==> config.mk <==
export PLATFORM = ihp-sg13g2
export DESIGN_NAME = pc_stack_control
export DESIGN_NICKNAME = d
export VERILOG_FILES = /design/src/rtl/pc_stack_control.sv
export SDC_FILE = /design/constraint.sdc
export NUM_CORES = 1
export LEC_CHECK = 0
export BUFFER_PORTS_ARGS = -buffer_cell sg13g2_buf_2
export CORE_AREA = 18 18 263 266
export DETAILED_ROUTE_END_ITERATION = 8
export DIE_AREA = 0 0 281 284
export GPL_ROUTABILITY_DRIVEN = 0
export PLACE_DENSITY = 0.66
export SETUP_SLACK_MARGIN = 0.2
export SLEW_MARGIN = 40
export SYNTH_ARGS = -nofsm -noshare
export SYNTH_HDL_FRONTEND = slang
export SYNTH_SLANG_ARGS = --single-unit
==> constraint.sdc <==
create_clock -name clk -period 1.9 [get_ports clk]
set_input_delay 0.19 -clock clk [delete_from_list [all_inputs] [get_ports clk]]
set_output_delay 0.19 -clock clk [all_outputs]
set_load 0.1 [all_outputs]
==> src/rtl/pc_stack_control.sv <==
// pc_stack_control: owns the 12-bit program counter, the LIFO shared by data
// pushes and return addresses, the interrupt-enable flag and the halt state.
// Executes one decoder action code per valid cycle with single-cycle latency.
// Optional feature: define PC_IRQ_EN to enable level-sensitive interrupt
// entry (push current PC, jump to IRQ_VECTOR, one-cycle irq_ack pulse).
module pc_stack_control #(
   parameter int          STACK_DEPTH = 16,
   parameter logic [11:0] RESET_PC    = 12'h000,
   parameter logic [11:0] IRQ_VECTOR  = 12'hFF0
) (
   input  logic                          clk,
   input  logic                          rst,
   input  logic                          instr_valid,
   input  logic [3:0]                    branch_stack_C_Z_detec,
   input  logic [11:0]                   PC_branch,
   input  logic [15:0]                   A_TO_STACK,
   input  logic                          irq,
   output logic [11:0]                   PC,
   output logic [15:0]                   STACK_TO_A,
   output logic                          halted,
   output logic                          ien,
   output logic                          stack_full,
   output logic                          stack_empty,
   output logic                          stack_err,
   output logic [$clog2(STACK_DEPTH):0]  sp_level,
   output logic                          irq_ack
);
   localparam int             SPW     = $clog2(STACK_DEPTH) + 1;
   localparam int             IW      = SPW - 1;
   localparam logic [SPW-1:0] DEPTH_L = SPW'(STACK_DEPTH);

   localparam logic [3:0] OP_JMP   = 4'b0000;
   localparam logic [3:0] OP_JSR   = 4'b0001;
   localparam logic [3:0] OP_PUSHA = 4'b0010;
   localparam logic [3:0] OP_POPA  = 4'b0011;
   localparam logic [3:0] OP_RET   = 4'b0100;
   localparam logic [3:0] OP_SKC   = 4'b0101;
   localparam logic [3:0] OP_SKZ   = 4'b0110;
   localparam logic [3:0] OP_ION   = 4'b0111;
   localparam logic [3:0] OP_IOF   = 4'b1000;
   localparam logic [3:0] OP_HALT  = 4'b1001;

   logic [11:0]     pc_q, pc_d;
   logic [15:0]     a_q, a_d;
   logic            halt_q, halt_d;
   logic            ien_q, ien_d;
   logic            err_q, err_d;
   logic            ack_q, ack_d;
   logic [SPW-1:0]  sp_q, sp_d;
   logic [15:0]     stack_q [STACK_DEPTH];

   logic            push_en;
   logic [15:0]     push_data;
   logic            irq_take;
   logic            full, empty;
   logic [SPW-1:0]  sp_m1;
   logic [15:0]     top;
   logic [11:0]     pc_inc, pc_inc2;

   assign full    = (sp_q == DEPTH_L);
   assign empty   = (sp_q == '0);
   assign sp_m1   = sp_q - 1'b1;
   // Only read when not empty, so sp_m1 is a valid entry index there.
   assign top     = stack_q[sp_m1[IW-1:0]];
   assign pc_inc  = pc_q + 12'd1;
   assign pc_inc2 = pc_q + 12'd2;

`ifndef PC_IRQ_EN
   // Interrupt inputs have no function without the interrupt feature.
   logic unused_irq;
   assign unused_irq = ^{irq, IRQ_VECTOR};
`endif

   // Next-state decode: interrupt entry first, then the decoder action code.
   always_comb begin
      pc_d      = pc_q;
      a_d       = a_q;
      halt_d    = halt_q;
      ien_d     = ien_q;
      err_d     = err_q;
      ack_d     = 1'b0;
      sp_d      = sp_q;
      push_en   = 1'b0;
      push_data = '0;
      irq_take  = 1'b0;
`ifdef PC_IRQ_EN
      // A halted core wakes on interrupt even without a valid instruction.
      if (irq && ien_q && (instr_valid || halt_q)) begin
         if (full) begin
            err_d = 1'b1;
         end else begin
            irq_take  = 1'b1;
            push_en   = 1'b1;
            push_data = {4'h0, pc_q};
            sp_d      = sp_q + 1'b1;
            pc_d      = IRQ_VECTOR;
            ien_d     = 1'b0;
            halt_d    = 1'b0;
            ack_d     = 1'b1;
         end
      end
`endif
      if (!irq_take && instr_valid && !halt_q) begin
         case (branch_stack_C_Z_detec)
            OP_JMP: pc_d = PC_branch;
            OP_JSR: begin
               if (full) begin
                  err_d = 1'b1;
                  pc_d  = pc_inc;
               end else begin
                  push_en   = 1'b1;
                  push_data = {4'h0, pc_inc};
                  sp_d      = sp_q + 1'b1;
                  pc_d      = PC_branch;
               end
            end
            OP_PUSHA: begin
               pc_d = pc_inc;
               if (full) begin
                  err_d = 1'b1;
               end else begin
                  push_en   = 1'b1;
                  push_data = A_TO_STACK;
                  sp_d      = sp_q + 1'b1;
               end
            end
            OP_POPA: begin
               pc_d = pc_inc;
               if (empty) begin
                  err_d = 1'b1;
               end else begin
                  a_d  = top;
                  sp_d = sp_m1;
               end
            end
            OP_RET: begin
               if (empty) begin
                  err_d = 1'b1;
                  pc_d  = pc_inc;
               end else begin
                  pc_d = top[11:0];
                  sp_d = sp_m1;
               end
            end
            OP_SKC, OP_SKZ: pc_d = pc_inc2;
            OP_ION: begin
               ien_d = 1'b1;
               pc_d  = pc_inc;
            end
            OP_IOF: begin
               ien_d = 1'b0;
               pc_d  = pc_inc;
            end
            OP_HALT: halt_d = 1'b1;
            default: pc_d = pc_inc;
         endcase
      end
   end

   // Control state registers; synchronous reset wins over any action.
   always_ff @(posedge clk) begin
      if (rst) begin
         pc_q   <= RESET_PC;
         a_q    <= '0;
         halt_q <= 1'b0;
         ien_q  <= 1'b0;
         err_q  <= 1'b0;
         ack_q  <= 1'b0;
         sp_q   <= '0;
      end else begin
         pc_q   <= pc_d;
         a_q    <= a_d;
         halt_q <= halt_d;
         ien_q  <= ien_d;
         err_q  <= err_d;
         ack_q  <= ack_d;
         sp_q   <= sp_d;
      end
   end

   // Stack storage: contents are don't-care after reset, so no reset here.
   always_ff @(posedge clk) begin
      if (!rst && push_en) stack_q[sp_q[IW-1:0]] <= push_data;
   end

   assign PC          = pc_q;
   assign STACK_TO_A  = a_q;
   assign halted      = halt_q;
   assign ien         = ien_q;
   assign stack_full  = full;
   assign stack_empty = empty;
   assign stack_err   = err_q;
   assign sp_level    = sp_q;
   assign irq_ack     = ack_q;

endmodule

==> results.yml, run 1 <==
worst_setup_path:
  slowest_delay_ns: 0.25
  crit_buf_inv: 3
  cp-startpoint: "sp_level[1]"
  critPathMostFrequentCell: "buf_4"
  critical_path_class: "reg2reg"
  crit_path_end_kind: "flop"
  cp_top_family: "buffers and inverters"
  r2r-start: "sp_level[1]"
  cp_max_fo: 8
  critPathArrivalTime_ns: 1.80
  worstPathCellList: "buf_4, buf_4, buf_1, mux2_1, mux4_1, a21o_1, a21o_2, nand2_1, a21oi_1"
  critPathLaunchType: "flop"
  cp.required_ns: 2.08
  slowest_stage: "dfrbpq_2"
  regToRegSetupSlack_ns: 0.28
floorplanning:
  die_w_um: 281
  n_tap_cell: 0
  io_pins: 75
  die_y_um: 284
  start_util: 0.4457
  core_mm2: 0.06003
  num_rows: 65
  dieArea_mm2: 0.07980
drt:
  wl_metal4_mm: 1.580
  first_iter_violations: 634
  drt.antenna.violating_nets: 0
  via_count: 11350
  wl_metal3_mm: 24.20
  viasPerCell: 5.953
  wl_per_cell_um: 27.65
  routed_wl_mm: 52.71
  wl_metal2_mm: 26.92
  first_pass_iters: 5
  drcViolationCount: 0
clocking:
  hold_buffers: 0
  root_buffer: "buf_8"
  max-clock-path-buffers: 3
  clock-sinks: 292
  cts_tree: "built"
  cts_buffers: 46
  clk_latency_ns: 0.31
  clkTransAtPathRegs_ns: 0.03
  h-tree-depth: 3
yosys:
  synth_area_leader_cell: "dfrbpq_1"
  syn_area_per_cell_um2: 18.72
  yosys_warnings: 1
  synthDistinctLibCells: 38
  yosysTopAreaCellShare: 0.5347
  yosysSeqAreaShare: 0.5347
  synth_seq_cells: 292
  synth_comb_area_leader: "simple AND/OR/NAND/NOR gates"
  synth_simple_gate_area_share: 0.1378
  synthMuxAreaShare: 0.1058
  synth_xor_area_frac: 0.01085
  synth_compound_area_frac: 0.1361
  synth.area.top_cells: "dfrbpq_1, o21ai_1, mux4_1"
  synthesis.area_mm2: 0.02676
  synth_cells: 1429
power_and_ir_drop:
  p_leak_nw: 1939
  power_density_mw_per_mm2: 458.2
  peakVddDrop_uv: 11320
placement:
  portBuffers: 72
  pre_cts_ws_ns: 0.02830
  placed_area_mm2: 0.02946
  dp_hpwl_mm: 40.49
final_layout:
  fillerInstances: 3299
  final_util: 0.5305
  mostFrequentLayoutCells: "nand2_1, o21ai_1, tiehi"
  layout.nets: 1940
  insertedDiodeCount: 0
  drive_gt1_frac: 0.1270
  areaGrowthSynthToFinish_pct: 19.04
  stdcell_area_mm2: 0.03185
timing:
  slew-limit-headroom: 0.8010
  rsz0062_at_grt: "yes"
  tns_ns: 0
  final.period_utilization: 0.8524
  fmax_mhz: 617.5
  tightest_slew_ns: 0.4989
  fin_crit_ns: 1.619
  setup_viol: 0
  slew_violations: 0
  skew_ns: 0.01252
  finalHoldViolCount: 0
  drv_fanout: 0
  worst_slack_ns: 0.2805
run_status:
  status: "finished clean"
worst_hold_path:
  hold_class: "in2reg"
  hp-start: "rst"
global_routing:
  antenna_found_initial: 0
  first_global_vias: 11490
  grt.overflow.total: 0
  grt_first_pass_wirelength_mm: 80.22
  grt_max_degree: 9
  track_usage: 0.08530
flow_run:
  cap_viol_max_count: 0
[cells in the mapped netlist]
| master | number |
|---|---|
| a21o_1 | 13 |
| a21oi_1 | 36 |
| a221oi_1 | 19 |
| a22oi_1 | 14 |
| and2_1 | 11 |
| and3_1 | 4 |
| and4_1 | 3 |
| buf_1 | 51 |
| buf_2 | 55 |
| buf_4 | 39 |
| buf_8 | 18 |
| dfrbpq_1 | 292 |
| inv_1 | 22 |
| inv_2 | 1 |
| mux2_1 | 30 |
| mux4_1 | 60 |
| nand2_1 | 300 |
| nand2_2 | 5 |
| nand2b_1 | 17 |
| nand3_1 | 31 |
| nand3b_1 | 2 |
| nand4_1 | 8 |
| nor2_1 | 37 |
| nor2_2 | 2 |
| nor2b_1 | 8 |
| nor2b_2 | 1 |
| nor3_1 | 9 |
| nor3_2 | 1 |
| nor4_1 | 5 |
| nor4_2 | 4 |
| o21ai_1 | 300 |
| or2_1 | 5 |
| or3_1 | 3 |
| or4_1 | 1 |
| tiehi | 1 |
| tielo | 1 |
| xnor2_1 | 13 |
| xor2_1 | 7 |
[worst reg2reg max path, stage delays in order, from the launching register on]
cell	delay (ns)
dfrbpq_2	0.25
buf_4	0.16
buf_4	0.14
buf_1	0.13
mux2_1	0.18
mux4_1	0.21
a21o_1	0.13
a21o_2	0.18
nand2_1	0.06
a21oi_1	0.07
[per-stage QoR]
stage,hold slack [ns],total power [mW],cells
final,0.09892,14.59,1906
after global routing,0.05145,14.92,1906
after CTS,0.06032,14.61,1897
after detailed placement,0.2758,9.424,1837
after global placement,0.2701,9.416,1837
after floorplan,0.2604,9.225,1720
[area by class of cell]
class	count	area, um2	area share
timing repair buffer	299	2752	0.08642
inverter	23	128.8	0.004045
clock inverter	1	10.89	0.0003418
sequential	292	14320	0.4498
clock buffer	49	2027	0.06364
multi-input combinational	949	10480	0.3290
tie	293	2126	0.06677
[logic make-up (layout without fill, tap and decap cells)]
kind of cell           count (synthesis)  count (layout)
AND/OR/NAND/NOR                      457             457
multiplexers                          90              90
AO/OA/AOI/OAI                        382             382
XOR/XNOR                              20              20
buffers and inverters                186             372
other                                  2             293
flip-flops                           292             292
[flip-flops by register name, indices dropped and copies added, names as in the netlist]
| signal | count |
|---|---|
| PC | 12 |
| STACK_TO_A | 16 |
| halted | 1 |
| ien | 1 |
| sp_level | 5 |
| stack_err | 1 |
| stack_q | 256 |
[worst paths after layout]
check | end | cells after the start
hold / removal | STACK_TO_A[11] | 2
hold reg to reg | stack_q[5][8] | 2
setup reg to reg | PC[5] | 9
setup / recovery | PC[5] | 9
[metal layers]
metal,up-vias,share of wire,GRT usage
Metal2,5221,0.51,0.2065
Metal5,-,0,0
Metal3,222,0.46,0.1407
Metal1,5904,-,-
Metal4,0,0.030,0.001085
[where the power goes]
| part | switching, mW | total, mW | internal [mW] |
|---|---|---|---|
| sequential | 0.0324 | 8.43 | 8.40 |
| combinational | 0.551 | 0.952 | 0.401 |
| clock | 1.81 | 5.21 | 3.40 |
| total | 2.39 | 14.6 | 12.2 |
[timing repair]
action,in CTS,in global routing
setup buffers,10,9
gates resized for setup,5,29
pin swaps,3,4
setup endpoints to repair,80,190
(Power assumes the default switching activity.)
==> inputs of run 2 (changes only) <==
--- a/config.mk
+++ b/config.mk
@@ -6,11 +6,13 @@
 export NUM_CORES = 1
 export LEC_CHECK = 0
 export BUFFER_PORTS_ARGS = -buffer_cell sg13g2_buf_2
+export CELL_PAD_IN_SITES_DETAIL_PLACEMENT = 1
+export CELL_PAD_IN_SITES_GLOBAL_PLACEMENT = 1
 export CORE_AREA = 18 18 263 266
 export DETAILED_ROUTE_END_ITERATION = 8
 export DIE_AREA = 0 0 281 284
 export GPL_ROUTABILITY_DRIVEN = 0
-export PLACE_DENSITY = 0.66
+export PLACE_DENSITY = 0.77
 export SETUP_SLACK_MARGIN = 0.2
 export SLEW_MARGIN = 40
 export SYNTH_ARGS = -nofsm -noshare
==> results.yml, run 2 (synthesis gave the netlist of run 1 again) <==
power_and_ir_drop:
  comb_power_share: 0.067
  p_sw_frac: 0.1668
  peakVddDrop_uv: 5728
  intPower_mw: 12.22
  p_leak_nw: 1757
  clkPwrFrac: 0.357
  power_density_mw_per_mm2: 460.7
  p_switching_mw: 2.446
  p_seq_frac: 0.575
drt:
  drcViolationCount: 0
  first_pass_iters: 5
  drt.antenna.violating_nets: 0
  first_iter_violations: 608
  via_count: 11680
  wl_per_cell_um: 30.68
  routed_wl_mm: 58.68
  viasPerCell: 6.105
global_routing:
  first_global_vias: 12190
  grt_use_metal4: 0.0009220
  grt_max_degree: 9
  track_usage: 0.09496
  antenna_found_initial: 0
  grt_first_pass_wirelength_mm: 88.99
  use_metal2: 0.2411
  grt_busiest_layer: "Metal2"
  grt.overflow.total: 0
  use_metal3: 0.1482
clocking:
  root_buffer: "buf_8"
  cts_buffers: 46
  clkTransAtPathRegs_ns: 0.03
  cts_tree: "built"
  clock-sinks: 292
  hold_buffers: 0
  max-clock-path-buffers: 3
  clk_latency_ns: 0.31
  h-tree-depth: 3
placement:
  portBuffers: 72
  dp_hpwl_mm: 44.54
  pre_cts_ws_ns: -0.007966
timing:
  slew-limit-headroom: 0.8122
  worst_slack_ns: 0.2445
  finalHoldViolCount: 0
  fin_crit_ns: 1.655
  final.period_utilization: 0.8713
  tightest_slew_ns: 0.4709
  slew_violations: 0
  drv_fanout: 0
  skew_ns: 0.01090
  setup_viol: 0
  rsz0062_at_grt: "yes"
  timing.hold.ws_ns: 0.08439
  fmax_mhz: 604.1
floorplanning:
  die_y_um: 284
  io_pins: 75
  die_w_um: 281
  core_mm2: 0.06003
  start_util: 0.4457
  num_rows: 65
  dieArea_mm2: 0.07980
  n_tap_cell: 0
final_layout:
  regArea_mm2: 0.01432
  areaGrowthSynthToFinish_pct: 18.96
  insertedDiodeCount: 0
  final_util: 0.5302
  multi_input_area_mm2: 0.01050
  layout.nets: 1947
  fillerInstances: 3918
  drive_gt1_frac: 0.1213
  mostFrequentLayoutCells: "nand2_1, o21ai_1, tiehi"
  largest_reg_flops: 256
worst_setup_path:
  critical_path_class: "reg2reg"
  r2r-start: "sp_level[1]"
  crit_path_end_kind: "flop"
  critPathArrivalTime_ns: 1.83
  critPathLaunchType: "flop"
  cp_max_fo: 7
  r2r_cells: 9
  cp-startpoint: "sp_level[1]"
  cp.required_ns: 2.07
run_status:
  status: "finished clean"
worst_hold_path:
  whs_path_depth: 3
  hp-start: "instr_valid"
  hold_class: "in2reg"
flow_run:
  cap_viol_max_count: 0
run 2: changes by cell type in the layout (fill, tap and decap cells not counted), sizes merged:
cell,change
buf,+7
run 2: repair_timing:
action,4_1_cts,5_1_grt
resized for setup,7,39
pin swaps,5,19
cloned,0,0
setup endpoints to repair,94,164
setup buffers,12,20
run 2: worst paths after layout:
kind | endpoint | slack (ns)
worst max register to register | PC[3] | 0.24
worst min-delay path | halted | 0.08
worst max-delay path | PC[3] | 0.24
worst min register to register | stack_q[3][0] | 0.28
run 2: worst max-delay path, cell delays in order (launching register included):
cell	delay [ns]
dfrbpq_2	0.22
buf_8	0.11
buf_1	0.08
nor2_2	0.07
xnor2_1	0.14
buf_8	0.12
buf_2	0.15
mux4_1	0.25
a221oi_1	0.26
a21oi_1	0.12
run 2: through the flow:
stage / TNS (ns) / cells / instance area (um2) / power (mW)
6_report: 0 / 1913 / 31830 / 14.66
5_1_grt: 0 / 1913 / 31830 / 14.97
4_1_cts: 0 / 1893 / 31540 / 14.64
3_5_place_dp: -0.01874 / 1831 / 29320 / 9.428
3_3_place_gp: 0 / 1831 / 29320 / 9.415
2_1_floorplan: 0 / 1720 / 28900 / 9.225
run 2: cell type report:
cell class / instances / area share
flip-flops and latches: 292 / 0.4501
multi-input cells: 949 / 0.3300
repair buffers: 306 / 0.08511
tie cells: 293 / 0.06681
clock buffers: 49 / 0.06368
inverters: 23 / 0.004047
clock inverters: 1 / 0.0003420
run 2: metal layers:
metal | vias to the layer above | wire length [um]
Metal4 | 0 | 1530
Metal1 | 5927 | -
Metal5 | - | 0
Metal2 | 5543 | 31730
Metal3 | 208 | 25430
run 2: power groups by stage:
stage	Sequential, mW	Clock, mW	Combinational (mW)
3_3_place_gp	8.50	0	0.916
4_1_cts	8.43	5.26	0.955
2_1_floorplan	8.58	0	0.641
3_5_place_dp	8.50	0	0.926
5_1_grt	8.43	5.48	1.06
6_report	8.43	5.24	0.990
==> inputs of run 3 (changes only) <==
--- a/config.mk
+++ b/config.mk
@@ -12,7 +12,7 @@
 export DETAILED_ROUTE_END_ITERATION = 8
 export DIE_AREA = 0 0 281 284
 export GPL_ROUTABILITY_DRIVEN = 0
-export PLACE_DENSITY = 0.77
+export PLACE_DENSITY_LB_ADDON = 0.25
 export SETUP_SLACK_MARGIN = 0.2
 export SLEW_MARGIN = 40
 export SYNTH_ARGS = -nofsm -noshare
==> results.yml, run 3 (synthesis gave the netlist of run 1 again) <==
final_layout:
  drive_gt1_frac: 0.1259
  insertedDiodeCount: 0
  final_common_cell: "o21ai_1"
  mostFrequentLayoutCells: "o21ai_1, nand2_1, tiehi"
  largest_reg_flops: 256
  areaGrowthSynthToFinish_pct: 18.51
  layout.nets: 1933
  fillerInstances: 3910
run_status:
  status: "finished clean"
worst_setup_path:
  r2r-start: "sp_level[0]"
  critPathLaunchType: "flop"
  cp_max_fo: 7
  worstPathCellList: "buf_4, buf_4, mux4_1, mux4_1, a221oi_1, a21oi_1"
  critPathArrivalTime_ns: 1.84
  critical_path_class: "reg2reg"
  crit_path_end_kind: "flop"
  slowest_delay_ns: 0.31
  cp.required_ns: 2.08
  cp-startpoint: "sp_level[0]"
  slowest_stage: "mux4_1"
timing:
  slew-limit-headroom: 0.7988
  tightest_slew_ns: 0.5046
  skew_ns: 0.01051
  setup_viol: 0
  worst_slack_ns: 0.2402
  fmax_mhz: 602.5
  tns_ns: 0
  fin_crit_ns: 1.660
  final.period_utilization: 0.8736
  finalHoldViolCount: 0
  slew_violations: 0
  drv_fanout: 0
  rsz0062_at_grt: "no"
clocking:
  clkTransAtPathRegs_ns: 0.03
  hold_buffers: 0
  h-tree-depth: 3
  cts_buffers: 46
  max-clock-path-buffers: 3
  clk_latency_ns: 0.31
  clock-sinks: 292
  cts_tree: "built"
  root_buffer: "buf_8"
drt:
  via_count: 11410
  first_pass_iters: 4
  drcViolationCount: 0
  drt.antenna.violating_nets: 0
  viasPerCell: 6.006
  wl_per_cell_um: 30.71
  first_iter_violations: 507
  routed_wl_mm: 58.31
power_and_ir_drop:
  p_leak_nw: 1769
  power_density_mw_per_mm2: 461.9
  report.power.total_mw: 14.65
  peakVddDrop_uv: 16180
global_routing:
  grt_first_pass_wirelength_mm: 88.44
  track_usage: 0.09478
  grt_max_degree: 9
  first_global_vias: 12070
  grt.overflow.total: 0
  antenna_found_initial: 0
floorplanning:
  die_w_um: 281
  die_y_um: 284
  io_pins: 75
  n_tap_cell: 0
  core_mm2: 0.06003
  num_rows: 65
  start_util: 0.4457
  dieArea_mm2: 0.07980
placement:
  pre_cts_ws_ns: 0.05872
  portBuffers: 72
  dp_hpwl_mm: 44.86
worst_hold_path:
  hp-start: "instr_valid"
  hold_class: "in2reg"
flow_run:
  cap_viol_max_count: 0
-- run 3: power breakdown --
group / internal, mW / switching, mW
logic: 0.397 / 0.564
clock network: 3.40 / 1.85
registers: 8.40 / 0.0364
-- run 3: worst paths after layout --
| kind | end | slack (ns) | cells after the start |
|---|---|---|---|
| worst max-delay path | PC[3] | 0.24 | 6 |
| worst min-delay path | halted | 0.09 | 3 |
| worst min register to register | stack_q[6][9] | 0.28 | 2 |
| worst max register to register | PC[3] | 0.24 | 6 |
-- run 3: per-stage QoR --
step,util,cells,hold slack [ns],area [um2]
after floorplan,-,1720,0.2604,28900
after global placement,0.4881,1827,0.2700,29300
after detailed placement,0.4881,1827,0.2751,29300
after CTS,0.5241,1888,0.06359,31460
after global routing,0.5282,1899,0.05945,31710
final,0.5282,1899,0.08737,31710
-- run 3: routing by layer --
metal   routed length [um]  up-vias  track usage  part of all wire
Metal1                   -     5887            -                 -
Metal2               31370     5322       0.2361              0.54
Metal3               25570      196       0.1509              0.44
Metal4                1374        0     0.001627             0.024
Metal5                   0        -            0                 0
-- run 3: final cells by class --
cell class	count	area (um2)	share of cell area
Multi-Input combinational cell	949	10480	0.3305
Timing Repair Buffer	292	2609	0.08229
Clock buffer	49	2027	0.06392
Clock inverter	1	10.89	0.0003433
Inverter	23	128.8	0.004063
Tie cell	293	2126	0.06707
Sequential cell	292	14320	0.4518
-- run 3: what timing repair did --
action,4_1_cts,5_1_grt
setup buffers,11,11
endpoints found under the hold margin,0,0
resized for setup,4,42
pin swaps,5,5
setup endpoints to repair,171,168
-- run 3: worst max-delay path, delay by kind of cell, from the launching register on --
family,cells,cell delay [ns]
mux,2,0.58
compound gates,2,0.43
buf+inv,2,0.30
flops,1,0.22
